===== src/rtl/wireframe_buffer_ctrl_if.sv =====
// Rasterizer, display and SRAM signals of the wireframe buffer controller.
// master drives pixel requests and timing pulses; slave is the controller.
interface wireframe_buffer_ctrl_if #(
  parameter int ADDR_W = 19,
  parameter int XW     = 10,
  parameter int YW     = 9
);
  logic              px_valid;
  logic [XW-1:0]     px_x;
  logic [YW-1:0]     px_y;
  logic              px_ready;
  logic              frame_done;
  logic              vsync;
  logic              disp_en;
  logic              sram_write_en;
  logic              sram_data_in;
  logic              sram_flip;
  logic [ADDR_W-1:0] sram_write_addr;
  logic [ADDR_W-1:0] sram_read_addr;
  logic              clearing;
  logic              frame_drop;
  logic              oob_err;

  modport master (
    output px_valid, px_x, px_y, frame_done, vsync, disp_en,
    input  px_ready, sram_write_en, sram_data_in, sram_flip, sram_write_addr,
           sram_read_addr, clearing, frame_drop, oob_err
  );

  modport slave (
    input  px_valid, px_x, px_y, frame_done, vsync, disp_en,
    output px_ready, sram_write_en, sram_data_in, sram_flip, sram_write_addr,
           sram_read_addr, clearing, frame_drop, oob_err
  );
endinterface


===== src/rtl/wireframe_buffer_ctrl.sv =====
// Double-buffered wireframe controller: clear back buffer, draw pixels, flip on vsync.
// Pixel writes land one cycle after handshake; px_ready is low outside DRAW.
module wireframe_buffer_ctrl #(
  parameter int WIDTH  = 640,
  parameter int HEIGHT = 480,
  parameter int ADDR_W = 19,
  parameter int XW     = 10,
  parameter int YW     = 9
) (
  input  logic                    clk,
  input  logic                    n_rst,
  wireframe_buffer_ctrl_if.slave  bus
);
  localparam int                NPIX      = WIDTH * HEIGHT;
  localparam int                CW        = ADDR_W + 1;
  localparam logic [CW-1:0]     LAST_CNT  = CW'(NPIX);
  localparam logic [ADDR_W-1:0] LAST_ADDR = ADDR_W'(NPIX - 1);
  localparam logic [ADDR_W-1:0] W_A       = ADDR_W'(WIDTH);

  typedef enum logic [1:0] {CLEAR, DRAW, WAIT_FLIP} state_t;

  state_t            state;
  logic [CW-1:0]     clr_cnt;
  logic [XW-1:0]     px_x;
  logic [YW-1:0]     px_y;
  logic              hs;
  logic              in_range;
  logic [ADDR_W-1:0] px_addr;

  assign px_x     = bus.px_x;
  assign px_y     = bus.px_y;
  assign hs       = bus.px_valid & bus.px_ready;
  assign in_range = (32'(px_x) < WIDTH) && (32'(px_y) < HEIGHT);
  assign px_addr  = ADDR_W'(px_y) * W_A + ADDR_W'(px_x);

  always_ff @(posedge clk or negedge n_rst) begin
    if (!n_rst) begin
      state               <= CLEAR;
      clr_cnt             <= '0;
      bus.sram_read_addr  <= '0;
      bus.sram_write_en   <= 1'b0;
      bus.sram_data_in    <= 1'b0;
      bus.sram_write_addr <= '0;
      bus.sram_flip       <= 1'b0;
      bus.px_ready        <= 1'b0;
      bus.frame_drop      <= 1'b0;
      bus.oob_err         <= 1'b0;
      bus.clearing        <= 1'b1;
    end else begin
      bus.sram_write_en <= 1'b0;
      bus.sram_data_in  <= 1'b0;
      bus.sram_flip     <= 1'b0;
      bus.frame_drop    <= 1'b0;

      // vsync restarts the display scan and wins over disp_en
      if (bus.vsync)
        bus.sram_read_addr <= '0;
      else if (bus.disp_en)
        bus.sram_read_addr <= (bus.sram_read_addr == LAST_ADDR) ? '0 : bus.sram_read_addr + 1'b1;

      case (state)
        CLEAR: begin
          if (bus.vsync) bus.frame_drop <= 1'b1;
          if (clr_cnt == LAST_CNT) begin
            state        <= DRAW;
            bus.px_ready <= 1'b1;
            bus.clearing <= 1'b0;
          end else begin
            bus.sram_write_en   <= 1'b1;
            bus.sram_write_addr <= clr_cnt[ADDR_W-1:0];
            clr_cnt             <= clr_cnt + 1'b1;
            bus.clearing        <= 1'b1;
          end
        end
        DRAW: begin
          if (bus.vsync) bus.frame_drop <= 1'b1;
          if (hs) begin
            if (in_range) begin
              bus.sram_write_en   <= 1'b1;
              bus.sram_data_in    <= 1'b1;
              bus.sram_write_addr <= px_addr;
            end else begin
              bus.oob_err <= 1'b1;
            end
          end
          if (bus.frame_done) begin
            state        <= WAIT_FLIP;
            bus.px_ready <= 1'b0;
          end
        end
        WAIT_FLIP: begin
          // flip cycle issues no write, so clearing starts on the new back buffer
          if (bus.vsync) begin
            bus.sram_flip <= 1'b1;
            state         <= CLEAR;
            clr_cnt       <= '0;
            bus.clearing  <= 1'b1;
          end
        end
        default: begin
          state        <= CLEAR;
          clr_cnt      <= '0;
          bus.px_ready <= 1'b0;
          bus.clearing <= 1'b1;
        end
      endcase
    end
  end
endmodule

===== src/flat_wrapper.sv =====
// flat-port wrapper written by rule: the top's interface ports become plain ports
module wireframe_buffer_ctrl_flat 
#(
  parameter int WIDTH  = 640,
  parameter int HEIGHT = 480,
  parameter int ADDR_W = 19,
  parameter int XW     = 10,
  parameter int YW     = 9
)
  (clk, n_rst, bus_px_valid, bus_px_x, bus_px_y, bus_frame_done, bus_vsync, bus_disp_en, bus_px_ready, bus_sram_write_en, bus_sram_data_in, bus_sram_flip, bus_sram_write_addr, bus_sram_read_addr, bus_clearing, bus_frame_drop, bus_oob_err);
  wireframe_buffer_ctrl_if #(.ADDR_W(ADDR_W), .XW(XW), .YW(YW)) bus_i ();
  input  logic clk;
  input  logic n_rst;
  input wire logic [$bits(bus_i.px_valid)-1:0] bus_px_valid;
  input wire logic [$bits(bus_i.px_x)-1:0] bus_px_x;
  input wire logic [$bits(bus_i.px_y)-1:0] bus_px_y;
  input wire logic [$bits(bus_i.frame_done)-1:0] bus_frame_done;
  input wire logic [$bits(bus_i.vsync)-1:0] bus_vsync;
  input wire logic [$bits(bus_i.disp_en)-1:0] bus_disp_en;
  output wire logic [$bits(bus_i.px_ready)-1:0] bus_px_ready;
  output wire logic [$bits(bus_i.sram_write_en)-1:0] bus_sram_write_en;
  output wire logic [$bits(bus_i.sram_data_in)-1:0] bus_sram_data_in;
  output wire logic [$bits(bus_i.sram_flip)-1:0] bus_sram_flip;
  output wire logic [$bits(bus_i.sram_write_addr)-1:0] bus_sram_write_addr;
  output wire logic [$bits(bus_i.sram_read_addr)-1:0] bus_sram_read_addr;
  output wire logic [$bits(bus_i.clearing)-1:0] bus_clearing;
  output wire logic [$bits(bus_i.frame_drop)-1:0] bus_frame_drop;
  output wire logic [$bits(bus_i.oob_err)-1:0] bus_oob_err;
  assign bus_i.px_valid = bus_px_valid;
  assign bus_i.px_x = bus_px_x;
  assign bus_i.px_y = bus_px_y;
  assign bus_i.frame_done = bus_frame_done;
  assign bus_i.vsync = bus_vsync;
  assign bus_i.disp_en = bus_disp_en;
  assign bus_px_ready = bus_i.px_ready;
  assign bus_sram_write_en = bus_i.sram_write_en;
  assign bus_sram_data_in = bus_i.sram_data_in;
  assign bus_sram_flip = bus_i.sram_flip;
  assign bus_sram_write_addr = bus_i.sram_write_addr;
  assign bus_sram_read_addr = bus_i.sram_read_addr;
  assign bus_clearing = bus_i.clearing;
  assign bus_frame_drop = bus_i.frame_drop;
  assign bus_oob_err = bus_i.oob_err;
  wireframe_buffer_ctrl #(.WIDTH(WIDTH), .HEIGHT(HEIGHT), .ADDR_W(ADDR_W), .XW(XW), .YW(YW)) u_core (.clk(clk), .n_rst(n_rst), .bus(bus_i));
endmodule

===== config.mk =====
export PLATFORM = asap7
export DESIGN_NAME = wireframe_buffer_ctrl_flat
export DESIGN_NICKNAME = d
export VERILOG_FILES = /design/src/rtl/wireframe_buffer_ctrl_if.sv /design/src/rtl/wireframe_buffer_ctrl.sv /design/src/flat_wrapper.sv
export SDC_FILE = /design/constraint.sdc
export NUM_CORES = 1
export LEC_CHECK = 0
export ABC_AREA = 1
export BUFFER_PORTS_ARGS = -buffer_cell BUFx2_ASAP7_75t_R
export CORE_MARGIN = 2
export CORE_UTILIZATION = 25
export CORNER = BC
export DETAILED_ROUTE_END_ITERATION = 12
export PLACE_DENSITY = 0.39
export SETUP_SLACK_MARGIN = 40.0
export SLEW_MARGIN = 20
export SYNTH_ARGS = -nofsm -noshare
export SYNTH_HDL_FRONTEND = slang
export SYNTH_SLANG_ARGS = --single-unit
export TNS_END_PERCENT = 10

===== constraint.sdc =====
# times in ps, capacitances in fF
create_clock -name clk -period 330 [get_ports clk]
set_input_delay 33 -clock clk [delete_from_list [all_inputs] [get_ports clk]]
set_output_delay 33 -clock clk [all_outputs]
set_load 0.5 [all_outputs]

===== asap7_excerpts/config.mk =====
# From asap7/config.mk (excerpt)
# A value set with ?= is a default, which the design's own settings replace.
export DONT_USE_CELLS          = *x1p*_ASAP7* *xp*_ASAP7*
export DONT_USE_CELLS          += SDF* ICG*
export IO_PLACER_H             ?= M4
export IO_PLACER_V             ?= M5
export MIN_ROUTING_LAYER       ?= M2
export MIN_CLK_ROUTING_LAYER   ?= M4
export MAX_ROUTING_LAYER       ?= M7

===== asap7_excerpts/tech.lef =====
# From asap7/lef/asap7_tech_1x_201209.lef (excerpt)
LAYER M1
  TYPE ROUTING ;
  DIRECTION VERTICAL ;
  PITCH 0.036 ;
  WIDTH 0.018 ;
END M1
LAYER M2
  TYPE ROUTING ;
  DIRECTION HORIZONTAL ;
  WIDTH 0.018 ;
  PITCH 0.045 0.036 ;
END M2
LAYER M3
  TYPE ROUTING ;
  DIRECTION VERTICAL ;
  PITCH 0.036 ;
  WIDTH 0.018 ;
END M3
LAYER M4
  TYPE ROUTING ;
  DIRECTION HORIZONTAL ;
  PITCH 0.048 ;
  WIDTH 0.024 ;
END M4
LAYER M5
  TYPE ROUTING ;
  DIRECTION VERTICAL ;
  PITCH 0.048 ;
  WIDTH 0.024 ;
END M5
LAYER M6
  TYPE ROUTING ;
  DIRECTION HORIZONTAL ;
  PITCH 0.064 ;
  WIDTH 0.032 ;
END M6
LAYER M7
  TYPE ROUTING ;
  DIRECTION VERTICAL ;
  PITCH 0.064 ;
  WIDTH 0.032 ;
  TYPE ROUTING ;
  DIRECTION VERTICAL ;
END M7
# From asap7/lef/asap7sc7p5t_28_R_1x_220121a.lef (excerpt)
SITE asap7sc7p5t
  CLASS CORE ;
  SIZE 0.054 BY 0.270 ;
END asap7sc7p5t

===== asap7_excerpts/setRC.tcl =====
# From asap7/setRC.tcl (excerpt)
# kohm/um and fF/um, for estimates until the routed wires are extracted.
set_layer_rc -layer M2 -resistance 4.62311E-02 -capacitance 1.84542E-01
set_layer_rc -layer M3 -resistance 3.63251E-02 -capacitance 1.53955E-01
set_layer_rc -layer M4 -resistance 2.03083E-02 -capacitance 1.89434E-01
set_layer_rc -layer M5 -resistance 1.93005E-02 -capacitance 1.71593E-01
set_layer_rc -layer M6 -resistance 1.18619E-02 -capacitance 1.76146E-01
set_layer_rc -layer M7 -resistance 1.25311E-02 -capacitance 1.47030E-01
set_wire_rc -signal -resistance 3.23151E-02 -capacitance 1.73323E-01
set_wire_rc -clock -resistance 5.13971E-02 -capacitance 1.44549E-01

===== asap7_excerpts/cells.lib =====
/* Excerpt of the cell library that the flow read, with its values unchanged. It holds, for a
   selection of cell families, the type with the most instances after synthesis of the first run. It
   also covers part of the worst setup path after layout of the first run. Delay tables are given
   for some arcs of that path, cut to the rows and columns near its slews and loads. Where several
   tables fit an arc's edges, the slowest sets its delay; tables that set no delay on this path are
   left out. All files have the units and conditions of the first. Other cells, attributes and
   tables are omitted. */
/* asap7/lib/NLDM/asap7sc7p5t_AO_RVT_FF_nldm_211120.lib.gz */
library (asap7sc7p5t_AO_RVT_FF_nldm_211120) {
  delay_model : table_lookup;
  capacitive_load_unit (1,ff);
  leakage_power_unit : "1pW";
  time_unit : "1ps";
  voltage_unit : "1V";
  nom_temperature : 0;
  nom_voltage : 0.77;
  operating_conditions (PVT_0P77V_0C) {
    process : 1;
    temperature : 0;
    voltage : 0.77;
  }
  lu_table_template (delay_template_7x7_x1) {
    variable_1 : input_net_transition;
    variable_2 : total_output_net_capacitance;
  }
  cell (AOI21x1_ASAP7_75t_R) {
    area : 0.11664;
    pin (Y) {
      direction : output;
      function : "(!A1 * !B) + (!A2 * !B)";
      timing () {
        related_pin : "B";
        timing_sense : negative_unate;
        timing_type : combinational;
        when : "(A1 * !A2)";
        cell_rise (delay_template_7x7_x1) {
          index_1 ("10, 20");
          index_2 ("1.44, 2.88, 5.76, 11.52");
          values ( \
            "10.9626, 14.6989, 22.0752, 36.696", \
            "13.8547, 17.8818, 25.2913, 39.8242" \
          );
        }
      }
    }
    pin (A1) {
      direction : input;
      capacitance : 1.23979;
    }
    pin (A2) {
      direction : input;
      capacitance : 1.08977;
    }
    pin (B) {
      direction : input;
      capacitance : 1.24162;
    }
  }
}
/* asap7/lib/NLDM/asap7sc7p5t_INVBUF_RVT_FF_nldm_220122.lib.gz */
library (asap7sc7p5t_INVBUF_RVT_FF_nldm_211120) {
  lu_table_template (delay_template_7x7_x1) {
    variable_1 : input_net_transition;
    variable_2 : total_output_net_capacitance;
  }
  cell (BUFx2_ASAP7_75t_R) {
    area : 0.0729;
    pin (Y) {
      direction : output;
      function : "A";
      timing () {
        related_pin : "A";
        timing_sense : positive_unate;
        timing_type : combinational;
        cell_fall (delay_template_7x7_x1) {
          index_1 ("5, 10");
          index_2 ("2.88, 5.76, 11.52");
          values ( \
            "15.6055, 19.421, 26.363", \
            "17.2451, 21.0313, 27.9712" \
          );
        }
      }
    }
    pin (A) {
      direction : input;
      capacitance : 0.577042;
    }
  }
  cell (INVx1_ASAP7_75t_R) {
    area : 0.04374;
    leakage_power () {
      value : 32.6162;
    }
    pin (Y) {
      direction : output;
      function : "!A";
    }
    pin (A) {
      direction : input;
      capacitance : 0.683716;
    }
  }
}
/* asap7/lib/NLDM/asap7sc7p5t_OA_RVT_FF_nldm_211120.lib.gz */
library (asap7sc7p5t_OA_RVT_FF_nldm_211120) {
  lu_table_template (delay_template_7x7_x1) {
    variable_1 : input_net_transition;
    variable_2 : total_output_net_capacitance;
  }
  cell (OAI21x1_ASAP7_75t_R) {
    area : 0.11664;
    pin (Y) {
      direction : output;
      function : "(!A1 * !A2) + (!B)";
      timing () {
        related_pin : "B";
        timing_sense : negative_unate;
        timing_type : combinational;
        when : "(!A1 * A2)";
        cell_fall (delay_template_7x7_x1) {
          index_1 ("20, 40");
          index_2 ("1.44, 2.88, 5.76");
          values ( \
            "11.7389, 15.2334, 21.1872", \
            "14.8063, 19.3571, 26.8192" \
          );
        }
      }
    }
    pin (A1) {
      direction : input;
      capacitance : 1.23921;
    }
    pin (A2) {
      direction : input;
      capacitance : 1.07892;
    }
    pin (B) {
      direction : input;
      capacitance : 1.37889;
    }
  }
}
/* asap7/lib/NLDM/asap7sc7p5t_SIMPLE_RVT_FF_nldm_211120.lib.gz */
library (asap7sc7p5t_SIMPLE_RVT_FF_nldm_250407) {
  lu_table_template (delay_template_7x7) {
    variable_1 : input_net_transition;
    variable_2 : total_output_net_capacitance;
  }
  cell (FAx1_ASAP7_75t_R) {
    area : 0.20412;
    pin (CON) {
      direction : output;
      function : "(!A * !B) + (!A * !CI) + (!B * !CI)";
      timing () {
        related_pin : "A";
        timing_sense : negative_unate;
        timing_type : combinational;
        when : "(B * !CI)";
        cell_rise (delay_template_7x7) {
          index_1 ("5, 10, 20");
          index_2 ("2.88, 5.76");
          values ( \
            "25.3027, 40.1653", \
            "26.6919, 41.5799", \
            "29.188, 44.1122" \
          );
        }
      }
    }
    pin (SN) {
      direction : output;
      function : "(A * B * !CI) + (A * !B * CI) + (!A * B * CI) + (!A * !B * !CI)";
    }
    pin (A) {
      direction : input;
      capacitance : 2.04328;
    }
    pin (B) {
      direction : input;
      capacitance : 2.24198;
    }
    pin (CI) {
      direction : input;
      capacitance : 1.65129;
    }
  }
  cell (NAND2x2_ASAP7_75t_R) {
    area : 0.1458;
    pin (Y) {
      direction : output;
      function : "(!A) + (!B)";
      timing () {
        related_pin : "A";
        timing_sense : negative_unate;
        timing_type : combinational;
        cell_fall (delay_template_7x7) {
          index_1 ("10, 20, 40");
          index_2 ("2.88, 5.76, 11.52");
          values ( \
            "8.15721, 11.1602, 17.0432", \
            "9.50071, 12.9205, 19.0294", \
            "11.3247, 15.4334, 22.4071" \
          );
        }
      }
    }
    pin (A) {
      direction : input;
      capacitance : 2.09909;
    }
    pin (B) {
      direction : input;
      capacitance : 2.22176;
    }
  }
  cell (NOR2x1_ASAP7_75t_R) {
    area : 0.08748;
    cell_leakage_power : 45.8729;
    leakage_power () {
      value : 45.8729;
    }
    pin (Y) {
      direction : output;
      function : "(!A * !B)";
    }
    pin (A) {
      direction : input;
      capacitance : 1.08944;
    }
    pin (B) {
      direction : input;
      capacitance : 1.10419;
    }
  }
  cell (NOR2x2_ASAP7_75t_R) {
    area : 0.1458;
    pin (Y) {
      direction : output;
      function : "(!A * !B)";
      timing () {
        related_pin : "B";
        timing_sense : negative_unate;
        timing_type : combinational;
        cell_rise (delay_template_7x7) {
          index_1 ("5, 10, 20, 40");
          index_2 ("1.44, 2.88, 5.76");
          values ( \
            "6.09016, 8.06951, 11.8775", \
            "7.48035, 9.57951, 13.4041", \
            "9.25752, 12.0381, 16.54", \
            "11.6423, 15.2468, 21.14" \
          );
        }
      }
    }
    pin (A) {
      direction : input;
      capacitance : 2.10831;
    }
    pin (B) {
      direction : input;
      capacitance : 2.22658;
    }
  }
}
/* asap7/lib/NLDM/asap7sc7p5t_SEQ_RVT_FF_nldm_220123.lib */
library (asap7sc7p5t_SEQ_RVT_FF_nldm_220123) {
  cell (DFFASRHQNx1_ASAP7_75t_R) {
    area : 0.37908;
    leakage_power () {
      value : 190.671;
    }
    pin (QN) {
      direction : output;
      function : "IQN";
    }
    pin (CLK) {
      direction : input;
      capacitance : 0.503152;
    }
    pin (D) {
      direction : input;
      capacitance : 0.623429;
    }
    pin (RESETN) {
      direction : input;
      capacitance : 0.802909;
    }
    pin (SETN) {
      direction : input;
      capacitance : 1.16446;
    }
    ff (IQN,IQNN) {
      clear : "!SETN";
      clocked_on : "CLK";
      next_state : "!D";
      preset : "!RESETN";
    }
  }
}

# --- Cells and area after synthesis of the first run, for the excerpt's cell types ---
synth_cells_by_type:
  columns: ["lib_cell", "count", "area_um2"]
  rows:
  - ["INVx1", 89, 3.893]
  - ["DFFASRHQNx1", 67, 25.398]
  - ["NOR2x1", 66, 5.774]
  - ["OAI21x1", 27, 3.149]
  - ["AOI21x1", 11, 1.283]
  - ["BUFx2", 9, 0.656]
  - ["NAND2x2", 7, 1.021]
  - ["FAx1", 5, 1.021]
  - ["NOR2x2", 3, 0.437]
  - ["other types (25)", 230, 23.984]
  - ["all cells", 514, 66.616]

# --- Worst setup path after layout of the first run, arc by arc ---
# Loads are pin plus wire capacitance. Wire resistance can move a delay away from a plain table lookup.
layout_launch:
  kind: "input-to-reg"
  input_arrival_ps: 33.0
layout_arcs:
  columns: ["lib_cell", "arc", "edge_in_out", "input_wire_delay_ps", "input_slew_ps", "load_cap_fF", "cell_delay_ps"]
  rows:
  - ["BUFx2", "A->Y", "fall->fall", 0.1, 0.2, 7.12, 18.8]
  - ["NAND2x2", "B->Y", "fall->rise", 1.6, 22.6, 1.86, 11.4]
  - ["INVx1", "A->Y", "rise->fall", 0.1, 12.5, 2.06, 10.0]
  - ["FAx1", "A->CON", "fall->rise", 0.0, 13.3, 2.99, 28.0]
  - ["FAx1", "CON->SN", "rise->fall", 0.0, 50.8, 2.23, 22.9]
  - ["NOR2x1", "A->Y", "fall->rise", 0.2, 48.2, 0.76, 12.5]
  - ["INVx1", "A->Y", "rise->fall", 0.1, 13.5, 1.98, 10.0]
  - ["AOI21x1", "B->Y", "fall->rise", 0.1, 13.2, 3.71, 17.7]
  - ["OAI21x1", "B->Y", "rise->fall", 0.3, 27.5, 2.05, 14.5]
  - ["AOI21x1", "B->Y", "fall->rise", 0.2, 17.9, 4.73, 21.8]
  - ["NAND2x2", "A->Y", "rise->fall", 0.3, 33.9, 5.27, 13.8]
  - ["NOR2x2", "B->Y", "fall->rise", 0.6, 18.9, 2.32, 10.6]
  - ["NAND2x2", "B->Y", "rise->fall", 0.2, 13.6, 3.29, 9.3]
  - ["FAx1", "A->SN", "fall->rise", 0.2, 12.1, 0.80, 28.0]
  - ["AO21x1", "A1->Y", "rise->rise", 0.1, 28.0, 0.66, 15.2]
  - ["AO21x1", "A2->Y", "rise->rise", 0.0, 9.1, 0.69, 13.4]
layout_capture:
  arrival_time_ps: 295.1
  t_required_ps: 364.4
  slack_ps: 69.3

==> results.toml, run 1 <==
[cts]
postCtsSetupRepairBufs = 0
clockRootBuffer = "BUFx4"
cts.sinks = 67
insertion_delay_ps = 49
cts-buffers-inserted = 9
clockBufferDepth = 2
path_clk_slew_ps = 19
cts_tree = "done"
htreeDepth = 3

[final_layout]
mostFrequentLayoutCells = "89 x INVx1, 72 x BUFx2, 67 x DFFASRHQNx1, 67 x TIEHIx1, 66 x NOR2x1"
fin_area_um2 = 79.0
drive_gt1_share_pct = 25.0
finalNetCount = 682
antennaDiodeCount = 0
fillCellCount = 1325
layout_commonest_cell = "INVx1"
area_delta_synth_final_pct = 18.6

[sta]
relSlewSlack_pct = 56.6
finalHoldViolations = 0
fmax_mhz = 3840
fin_setup_tns_ps = 0
finalCritPeriodShare_pct = 79.0
slew_violations = 0
worst_slew_pin_slew_ps = 139
setup_viol = 0
hold_slack_ps = 3.69
rsz0062_at_grt = "false"
min_period_ps = 261
skew_ps = 3.15

[pwr]
p_leak_nw = 40.5
power.density_mw_per_mm2 = 11000
peakVddDrop_mv = 4.77

[placed_design]
dpl.hpwl_mm = 1.20
place_congestion = 0.535
numPortBuffers = 69
post_dp_cell_area_um2 = 77.1

[global_route]
grt_use_m2_pct = 10.8
use_m3_pct = 8.63
track_usage_pct = 4.58
grt_overflow = 0
grt.busiest_layer = "M2"
grt_max_degree = 37
grt_pass1_wl_mm = 2.41
grt_use_m4_pct = 1.83
grt_pass1_vias = 4389

[worst_setup_path]
start_kind = "primary input"
cp.arrival_ps = 295
r2r_slack_ps = 77
cp_num_cells = 15
path_cells = "BUFx2 > NAND2x2 > INVx1 > FAx1 > NOR2x1 > INVx1 > AOI21x1 > OAI21x1 > AOI21x1 > NAND2x2 > NOR2x2 > NAND2x2 > FAx1 > AO21x1 > AO21x1"
path_buf_inv = 3
cp_slowest_cell = "FAx1"
cp_common_cell = "NAND2x2"
crit_family = "compound AO/OA/AOI/OAI gates"
r2r-end = "u_core.bus.sram_write_addr[4]$_DFFE_PN0P_"
cp_max_fo = 5
r2r_cells = 8
cp.required_ps = 364
worst_path_largest_cell_delay_ps = 51
rr_startpoint = "u_core.clr_cnt[0]$_DFFE_PN0P_"
endpoint_kind = "register"
worstSetupPathType = "primary input to register"

[route]
ant_nets = 0
via_per_inst = 6.06
drc = 0
via_count = 4695
wl_mm = 1.54
drtIter0Drc = 119
first_pass_iters = 2
wire_per_inst_um = 1.99

[floorplan]
core_area_um2 = 259
die-area_um2 = 413
die_h_um = 20.3
row_count = 59
start_util_pct = 25.7
io_pins = 70
die_width_um = 20.3

[yosys]
avgSynthCellArea_um2 = 0.130
yosysSeqAreaShare_pct = 38.1
yosys_warnings = 1
ys_types = 34
ys_ff_latch = 67
synth_cells = 514
syn_area_um2 = 66.6

[run]
cap_violations = 0

[worst_hold_path]
hp-class = "primary input to async pin"

[status]
status = "finished clean"
## synth_stat cells
| cell | n | area, µm² |
|---|---|---|
| AND2x2 | 18 | 1.57 |
| AND3x1 | 24 | 2.10 |
| AND4x1 | 6 | 0.612 |
| AND5x1 | 4 | 0.467 |
| AO21x1 | 49 | 4.29 |
| AO22x1 | 8 | 1.05 |
| AOI211x1 | 1 | 0.175 |
| AOI21x1 | 11 | 1.28 |
| AOI221x1 | 1 | 0.204 |
| AOI22x1 | 1 | 0.146 |
| BUFx2 | 9 | 0.656 |
| BUFx3 | 3 | 0.262 |
| BUFx6f | 4 | 0.583 |
| DFFASRHQNx1 | 67 | 25.4 |
| FAx1 | 5 | 1.02 |
| INVx1 | 89 | 3.89 |
| INVx2 | 3 | 0.175 |
| NAND2x1 | 51 | 4.46 |
| NAND2x2 | 7 | 1.02 |
| NAND3x1 | 4 | 0.642 |
| NOR2x1 | 66 | 5.77 |
| NOR2x2 | 3 | 0.437 |
| NOR3x1 | 2 | 0.321 |
| OA211x2 | 1 | 0.117 |
| OA21x2 | 11 | 1.12 |
| OAI21x1 | 27 | 3.15 |
| OAI22x1 | 4 | 0.583 |
| OR2x2 | 3 | 0.262 |
| OR4x1 | 3 | 0.306 |
| OR5x1 | 1 | 0.117 |
| TIEHIx1 | 1 | 0.0437 |
| XNOR2x2 | 5 | 0.802 |
| XOR2x1 | 3 | 0.525 |
| XOR2x2 | 19 | 3.05 |
## flip-flops by register name, summed over array words and instances (netlist names)
register,count
u_core.bus.frame_drop,1
u_core.bus.clearing,1
u_core.clr_cnt,20
u_core.bus.sram_data_in,1
u_core.bus.sram_write_en,1
u_core.bus.sram_read_addr,19
u_core.bus.px_ready,1
u_core.bus.oob_err,1
u_core.state,2
u_core.bus.sram_flip,1
u_core.bus.sram_write_addr,19
## area by class of cell
type                            count  area [µm²]  share of cell area [%]
Tie cell                           67        2.93                    3.71
Sequential cell                    67        25.4                    32.1
Clock inverter                      6       0.554                   0.701
Clock buffer                       10        1.15                    1.46
Inverter                           92        4.07                    5.15
Timing Repair Buffer               77        5.80                    7.34
Multi-Input combinational cell    338        35.7                    45.1
Tap cell                          118        3.44                    4.36
## what timing repair did
| action | 4_1_cts | 5_1_grt |
|---|---|---|
| hold buffers | 3 | 0 |
| endpoints found under the hold margin | 3 | 0 |
| gates resized for setup | 0 | 0 |
## report_power, final
part / internal [mW] / switching (mW) / total (mW)
logic: 0.161 / 0.146 / 0.307
registers: 0.283 / 0.0499 / 0.333
clock network: 0.0981 / 0.130 / 0.228
total: 0.542 / 0.326 / 0.868
## logic make-up (layout without fill, tap and decap cells)
kind of cell | after synthesis | after routing | share of synthesized area, %
and+or+nand+nor | 192 | 192 | 27.2
AOI/OAI and AO/OA | 114 | 114 | 18.2
buffers and inverters | 108 | 185 | 8.36
DFF | 67 | 67 | 38.1
xor gates and xnor gates | 27 | 27 | 6.57
adders and majority gates | 5 | 5 | 1.53
other | 1 | 67 | 0.0657
## worst max path at each step
stage	from	endpoint
2_1_floorplan	bus_px_y[2]	u_core.bus.sram_write_addr[17]$_DFFE_PN0P_
3_3_place_gp	bus_px_y[0]	u_core.bus.sram_write_addr[17]$_DFFE_PN0P_
3_5_place_dp	bus_px_y[0]	u_core.bus.sram_write_addr[17]$_DFFE_PN0P_
4_1_cts	bus_px_y[0]	u_core.bus.sram_write_addr[17]$_DFFE_PN0P_
5_1_grt	bus_px_y[0]	u_core.bus.sram_write_addr[17]$_DFFE_PN0P_
6_report	bus_px_y[0]	u_core.bus.sram_write_addr[17]$_DFFE_PN0P_
## per-stage QoR
stage | util, % | setup WS (ps) | instances | power (mW)
2_1_floorplan | - | 41.3 | 580 | 0.580
3_3_place_gp | 29.8 | 22.4 | 756 | 0.652
3_5_place_dp | 29.8 | 18.4 | 756 | 0.651
4_1_cts | 30.5 | 68.9 | 775 | 0.882
5_1_grt | 30.5 | 55.7 | 775 | 0.910
6_report | 30.5 | 69.3 | 775 | 0.868
## routing by layer
metal  routed length [µm]  share of wire [%]  vias up
M1                      -                  -     1823
M4                    106                6.9       46
M7                      0                  0        -
M5                     51                3.3        0
M3                    708                 46      181
M2                    675                 44     2645
M6                      0                  0        0
Note: power is estimated with default switching activity, not from simulation.
==> run 2: changes to the inputs <==
--- a/config.mk
+++ b/config.mk
@@ -11,7 +11,7 @@
 export CORE_UTILIZATION = 25
 export CORNER = BC
 export DETAILED_ROUTE_END_ITERATION = 12
-export PLACE_DENSITY = 0.39
+export PLACE_DENSITY = 0.41
 export SETUP_SLACK_MARGIN = 40.0
 export SLEW_MARGIN = 20
 export SYNTH_ARGS = -nofsm -noshare
==> constraint.sdc (replaced) <==
# times in ps, capacitances in fF
create_clock -name clk -period 230 [get_ports clk]
set_input_delay 23 -clock clk [delete_from_list [all_inputs] [get_ports clk]]
set_output_delay 23 -clock clk [all_outputs]
set_load 0.5 [all_outputs]
==> run 2 against run 1 <==
  * Combinational power rose by 78%
  * Critical path depth did not move
  * Clock skew barely moved
  * Core utilization rose by 3.3 points
  * Wire length rose by 1.2%
  * Total power rose by 60%
  * Cell count rose by 11%
  * Non-clock buffer count rose by 87
  * Worst hold slack got worse by 0.45 ps
  * Clock-buffer cell count rose by 4
  * Final area rose by 11%
  * First-iteration DRC count fell by 9.2%
  * Largest cell class unchanged
==> results.toml, run 2 (synthesis gave the netlist of run 1 again) <==
[status]
status = "finished clean"

[worst_setup_path]
crit_family = "compound AO/OA/AOI/OAI gates"
cp_num_cells = 15
endpoint_kind = "register"
path_buf_inv = 3
cp.required_ps = 264
worstSetupPathType = "primary input to register"
cp_slowest_cell = "FAx1"
cp.arrival_ps = 250
cp_max_fo = 4
r2r_cells = 9
worst_path_largest_cell_delay_ps = 43
start_kind = "primary input"
cp_common_cell = "NAND2x2"
path_cells = "BUFx6f > NAND2x2 > INVx2 > FAx1 > NOR2x1 > INVx1 > AOI21x1 > OAI21x1 > AOI21x1 > NAND2x2 > NOR2x2 > NAND2x2 > FAx1 > AO21x1 > AO21x1"

[route]
wl_mm = 1.56
wl_m2_um = 682
wire_per_inst_um = 1.81
drtIter0Drc = 108
dr_wl_m3_um = 718
first_pass_iters = 2
drc = 0
via_per_inst = 5.78
dr_wl_m4_um = 98
via_count = 4981
ant_nets = 0

[final_layout]
largest_register_ffs = 20
fin_area_um2 = 87.6
finalNetCount = 769
mostFrequentLayoutCells = "87 x INVx1, 80 x BUFx2, 77 x BUFx3, 67 x DFFASRHQNx1, 67 x TIEHIx1"
top_regs = "u_core.clr_cnt x20, u_core.bus.sram_read_addr x19, u_core.bus.sram_write_addr x19"
antennaDiodeCount = 0
area_delta_synth_final_pct = 31.6
top_register = "u_core.clr_cnt"
drive_gt1_share_pct = 34.4
layout_commonest_cell = "INVx1"
post-route-util_pct = 33.8

[sta]
slew_violations = 0
hold_slack_ps = 3.24
relSlewSlack_pct = 65.3
setup_viol = 0
fmax_mhz = 4610
finalCritPeriodShare_pct = 94.2
finalHoldViolations = 0
skew_ps = 3.13
worst_slew_pin_slew_ps = 111
rsz0062_at_grt = "true"
min_period_ps = 217

[cts]
cts.sinks = 67
htreeDepth = 3
clockRootBuffer = "BUFx4"
insertion_delay_ps = 48
path_clk_slew_ps = 17
cts-buffers-inserted = 9
clockBufferDepth = 2
cts_tree = "done"

[floorplan]
io_pins = 70
die_width_um = 20.3
row_count = 59
core_area_um2 = 259
start_util_pct = 25.7
die_h_um = 20.3
die-area_um2 = 413

[placed_design]
dpl.hpwl_mm = 1.25
numPortBuffers = 69
place_congestion = 0.536
post_dp_cell_area_um2 = 82.4

[run]
cap_violations = 0

[global_route]
grt_overflow = 0
track_usage_pct = 4.66
grt_pass1_wl_mm = 2.47
grt_max_degree = 34
grt_pass1_vias = 4823

[pwr]
p_leak_nw = 49.8
power_mw = 1.39
power.density_mw_per_mm2 = 15900
peakVddDrop_mv = 4.96

[worst_hold_path]
hp-class = "primary input to async pin"
## run 2: cell types whose count changed in the layout (fill, tap and decap cells not counted), moves of 2 or more
cell	previous run	this run
AND2x2	18	16
BUFx2	72	80
BUFx12f	0	2
BUFx6f	2	5
AND2x4	0	2
BUFx3	3	77
INVx1	89	87
INVx5	3	0
BUFx8	0	3
## run 2: power breakdown
part	leakage (nW)	total (mW)	switching (mW)	internal, mW
registers	7.14	0.464	0.0577	0.406
logic	40.9	0.547	0.242	0.305
clock network	1.71	0.380	0.166	0.214
total	49.8	1.39	0.466	0.925
## run 2: area by class of cell
| class | instances | area [µm²] |
|---|---|---|
| Clock buffer | 14 | 1.91 |
| Clock inverter | 2 | 0.160 |
| Fill cell | 1384 | 171 |
| Inverter | 92 | 4.11 |
| Multi-Input combinational cell | 338 | 35.9 |
| Sequential cell | 67 | 25.4 |
| Tap cell | 118 | 3.44 |
| Tie cell | 67 | 2.93 |
| Timing Repair Buffer | 164 | 13.8 |
## run 2: worst paths after layout
path	start	endpoint	slack, ps
worst max-delay path	bus_px_y[2]	u_core.bus.sram_write_addr[17]$_DFFE_PN0P_	13
worst min-delay path	n_rst	u_core.clr_cnt[6]$_DFFE_PN0P_	3
worst max register to register	u_core.clr_cnt[2]$_DFFE_PN0P_	u_core.bus.sram_write_addr[3]$_DFFE_PN0P_	20
worst min register to register	u_core.bus.sram_read_addr[15]$_DFFE_PN0P_	u_core.bus.sram_read_addr[15]$_DFFE_PN0P_	40
max in group asynchronous	n_rst	u_core.bus.frame_drop$_DFF_PN0_	166
min in group clk	bus_vsync	u_core.bus.sram_read_addr[9]$_DFFE_PN0P_	5
## run 2: layer usage
| metal | part of all wire, % | global-route usage (%) |
|---|---|---|
| M6 | 0 | 0 |
| M7 | 0 | 0 |
| M3 | 46 | 8.92 |
| M2 | 44 | 10.9 |
| M5 | 3.9 | 1.55 |
| M4 | 6.3 | 1.43 |
## run 2: worst register-to-register path, stage delays in order, from the launching register on
cell,delay (ps)
DFFASRHQNx1,46
INVx2,12
NOR2x1,10
AND5x1,31
NAND3x1,13
NAND2x1,18
NAND2x2,16
BUFx12f,24
NOR2x1,15
AO21x1,12
## run 2: repair_timing
item,4_1_cts,5_1_grt
setup endpoints to repair,55,55
hold buffers,14,0
pin swaps,10,9
hold endpoints to repair,38,0
resized for setup,16,3
setup buffers,9,8
## run 2: through the flow
stage                     TNS [ps]  instances  setup WS, ps
final                            0        862          13.3
after global routing             0        862          7.48
after CTS                        0        854          16.0
after detailed placement      -157        815         -46.4
after global placement        -145        815         -44.2
after floorplan              -84.5        580         -42.9
==> run 3: changes to the inputs <==
--- a/config.mk
+++ b/config.mk
@@ -10,8 +10,10 @@
 export CORE_MARGIN = 2
 export CORE_UTILIZATION = 25
 export CORNER = BC
+export CTS_CLUSTER_DIAMETER = 8
 export DETAILED_ROUTE_END_ITERATION = 12
-export PLACE_DENSITY = 0.41
+export GPL_TIMING_DRIVEN = 0
+export PLACE_DENSITY = 0.39
 export SETUP_SLACK_MARGIN = 40.0
 export SLEW_MARGIN = 20
 export SYNTH_ARGS = -nofsm -noshare
==> constraint.sdc (replaced) <==
# times in ps, capacitances in fF
create_clock -name clk -period 260 [get_ports clk]
set_input_delay 26 -clock clk [delete_from_list [all_inputs] [get_ports clk]]
set_output_delay 26 -clock clk [all_outputs]
set_load 0.5 [all_outputs]
==> run 3 against run 2 <==
  * Global-route usage is essentially flat
  * Critical path depth shrank 5
  * Clock power shrank 23%
==> results.toml, run 3 (synthesis gave the netlist of run 1 again) <==
[status]
status = "finished clean"

[route]
drtIter0Drc = 66
wl_m2_um = 726
wire_per_inst_um = 1.96
wl_mm = 1.62
dr_wl_m4_um = 103
via_count = 4845
ant_nets = 0
first_pass_iters = 3
drc = 0
dr_wl_m3_um = 734
via_per_inst = 5.87

[floorplan]
start_util_pct = 25.7
die-area_um2 = 413
io_pins = 70
core_area_um2 = 259
die_h_um = 20.3
row_count = 59
die_width_um = 20.3

[final_layout]
finalNetCount = 732
antennaDiodeCount = 0
top_regs = "u_core.clr_cnt x20, u_core.bus.sram_read_addr x19, u_core.bus.sram_write_addr x19"
fin_area_um2 = 84.8
area_delta_synth_final_pct = 27.2
mostFrequentLayoutCells = "86 x INVx1, 84 x BUFx2, 67 x DFFASRHQNx1, 67 x TIEHIx1, 64 x NOR2x1"
layout_commonest_cell = "INVx1"
top_register = "u_core.clr_cnt"
fillCellCount = 1356
drive_gt1_share_pct = 31.3
largest_register_ffs = 20
post-route-util_pct = 32.7

[global_route]
track_usage_pct = 4.71
grt_pass1_vias = 4538
grt_overflow = 0
grt_max_degree = 68
grt_pass1_wl_mm = 2.47

[pwr]
p_sw_share_pct = 37.2
p_clk_share_pct = 25.5
combPwrFrac_pct = 38.1
p_int_mw = 0.720
p_switching_mw = 0.426
seqPwrFrac_pct = 36.3
p_leak_nw = 46.3
peakVddDrop_mv = 4.42
power.density_mw_per_mm2 = 13500

[worst_setup_path]
worstSetupPathType = "register to register"
endpoint_kind = "register"
cp.required_ps = 294
start_kind = "register"
r2r_slack_ps = 37
cp_max_fo = 5
cp.arrival_ps = 257

[cts]
cts.sinks = 67
cts_tree = "done"
clockRootBuffer = "BUFx4"
htreeDepth = 3
insertion_delay_ps = 48
cts-buffers-inserted = 9
clockBufferDepth = 2
path_clk_slew_ps = 18

[placed_design]
place_congestion = 0.535
post_dp_cell_area_um2 = 77.9
dpl.hpwl_mm = 1.25
numPortBuffers = 66

[sta]
finalHoldViolations = 0
fmax_mhz = 4480
rsz0062_at_grt = "true"
skew_ps = 2.96
slew_violations = 0
min_period_ps = 223
setup_viol = 0
finalCritPeriodShare_pct = 85.9
relSlewSlack_pct = 79.9
worst_slew_pin_slew_ps = 64.2

[run]
cap_violations = 0

[worst_hold_path]
hp-class = "primary input to register"
## run 3: cell types whose count changed in the layout (fill, tap and decap cells not counted), moves of 2 or more
cell     previous run  this run
BUFx8               3         0
INVx5               0         2
BUFx3              77        32
BUFx16f             0         2
BUFx2              80        84
BUFx4f              0         3
## run 3: per-layer routing
metal,track usage [%],share of wire [%],vias to the layer above
M2,11.4,45,2705
M5,1.23,3.3,0
M6,0,0,0
M1,-,-,1925
M4,1.58,6.4,43
M3,8.84,45,172
M7,0,0,-
## run 3: layout make-up
| type | count | area, µm² | area share, % |
|---|---|---|---|
| multi-input cells | 338 | 35.9 | 42.4 |
| flip-flops and latches | 67 | 25.4 | 30.0 |
| repair buffers | 111 | 9.33 | 11.0 |
| inverters | 92 | 4.13 | 4.87 |
| well taps | 118 | 3.44 | 4.06 |
| tie cells | 67 | 2.93 | 3.46 |
| plain buffers | 16 | 1.69 | 2.00 |
| clock buffers | 10 | 1.15 | 1.36 |
| clock inverters | 6 | 0.773 | 0.912 |
## run 3: stage by stage
| step | power [mW] | TNS [ps] | setup slack (ps) | instances | hold slack, ps |
|---|---|---|---|---|---|
| 3_5_place_dp | 0.830 | -140 | -57.7 | 764 | 39.3 |
| 4_1_cts | 1.14 | 0 | 33.2 | 810 | 0.749 |
| 5_1_grt | 1.19 | 0 | 28.4 | 825 | 1.51 |
| 2_1_floorplan | 0.737 | -19.9 | -15.9 | 580 | 0.208 |
| 3_3_place_gp | 0.831 | -136 | -56.6 | 764 | 39.0 |
| 6_report | 1.15 | 0 | 36.6 | 825 | 3.62 |
## run 3: critical path: stages, from the launching register on
cell         delay [ps]
DFFASRHQNx1          55
NOR2x1               16
NAND2x1              16
NOR2x1               17
AND2x2               21
AND3x2               16
NAND2x2              16
NOR2x1               14
NAND2x1              18
NAND2x1              10
OAI22x1               9
## run 3: path summary, 6_finish.rpt
check,cells past startpoint,startpoint,end
max reg2reg,10,u_core.clr_cnt[0]$_DFFE_PN0P_,u_core.clr_cnt[14]$_DFFE_PN0P_
max in group asynchronous,5,n_rst,u_core.state[1]$_DFFE_PN0P_
min,3,bus_px_x[3],u_core.bus.sram_write_addr[3]$_DFFE_PN0P_
min reg2reg,1,u_core.bus.sram_read_addr[15]$_DFFE_PN0P_,u_core.bus.sram_read_addr[15]$_DFFE_PN0P_
max,10,u_core.clr_cnt[0]$_DFFE_PN0P_,u_core.clr_cnt[14]$_DFFE_PN0P_
min in group asynchronous,4,n_rst,u_core.bus.sram_write_addr[3]$_DFFE_PN0P_
## run 3: power groups by stage
stage	sequential, mW	combinational [mW]	clock, mW
floorplan	0.417	0.320	0
global placement	0.426	0.405	0
detailed placement	0.426	0.404	0
CTS	0.417	0.428	0.299
global route	0.421	0.463	0.310
finish	0.416	0.437	0.293
## run 3: timing repair
| action | CTS | global route |
|---|---|---|
| hold buffers | 8 | 5 |
| setup endpoints to repair | 34 | 32 |
| pin swaps | 19 | 7 |
| resized for setup | 12 | 6 |
| setup buffers | 22 | 8 |
| hold endpoints to repair | 8 | 11 |
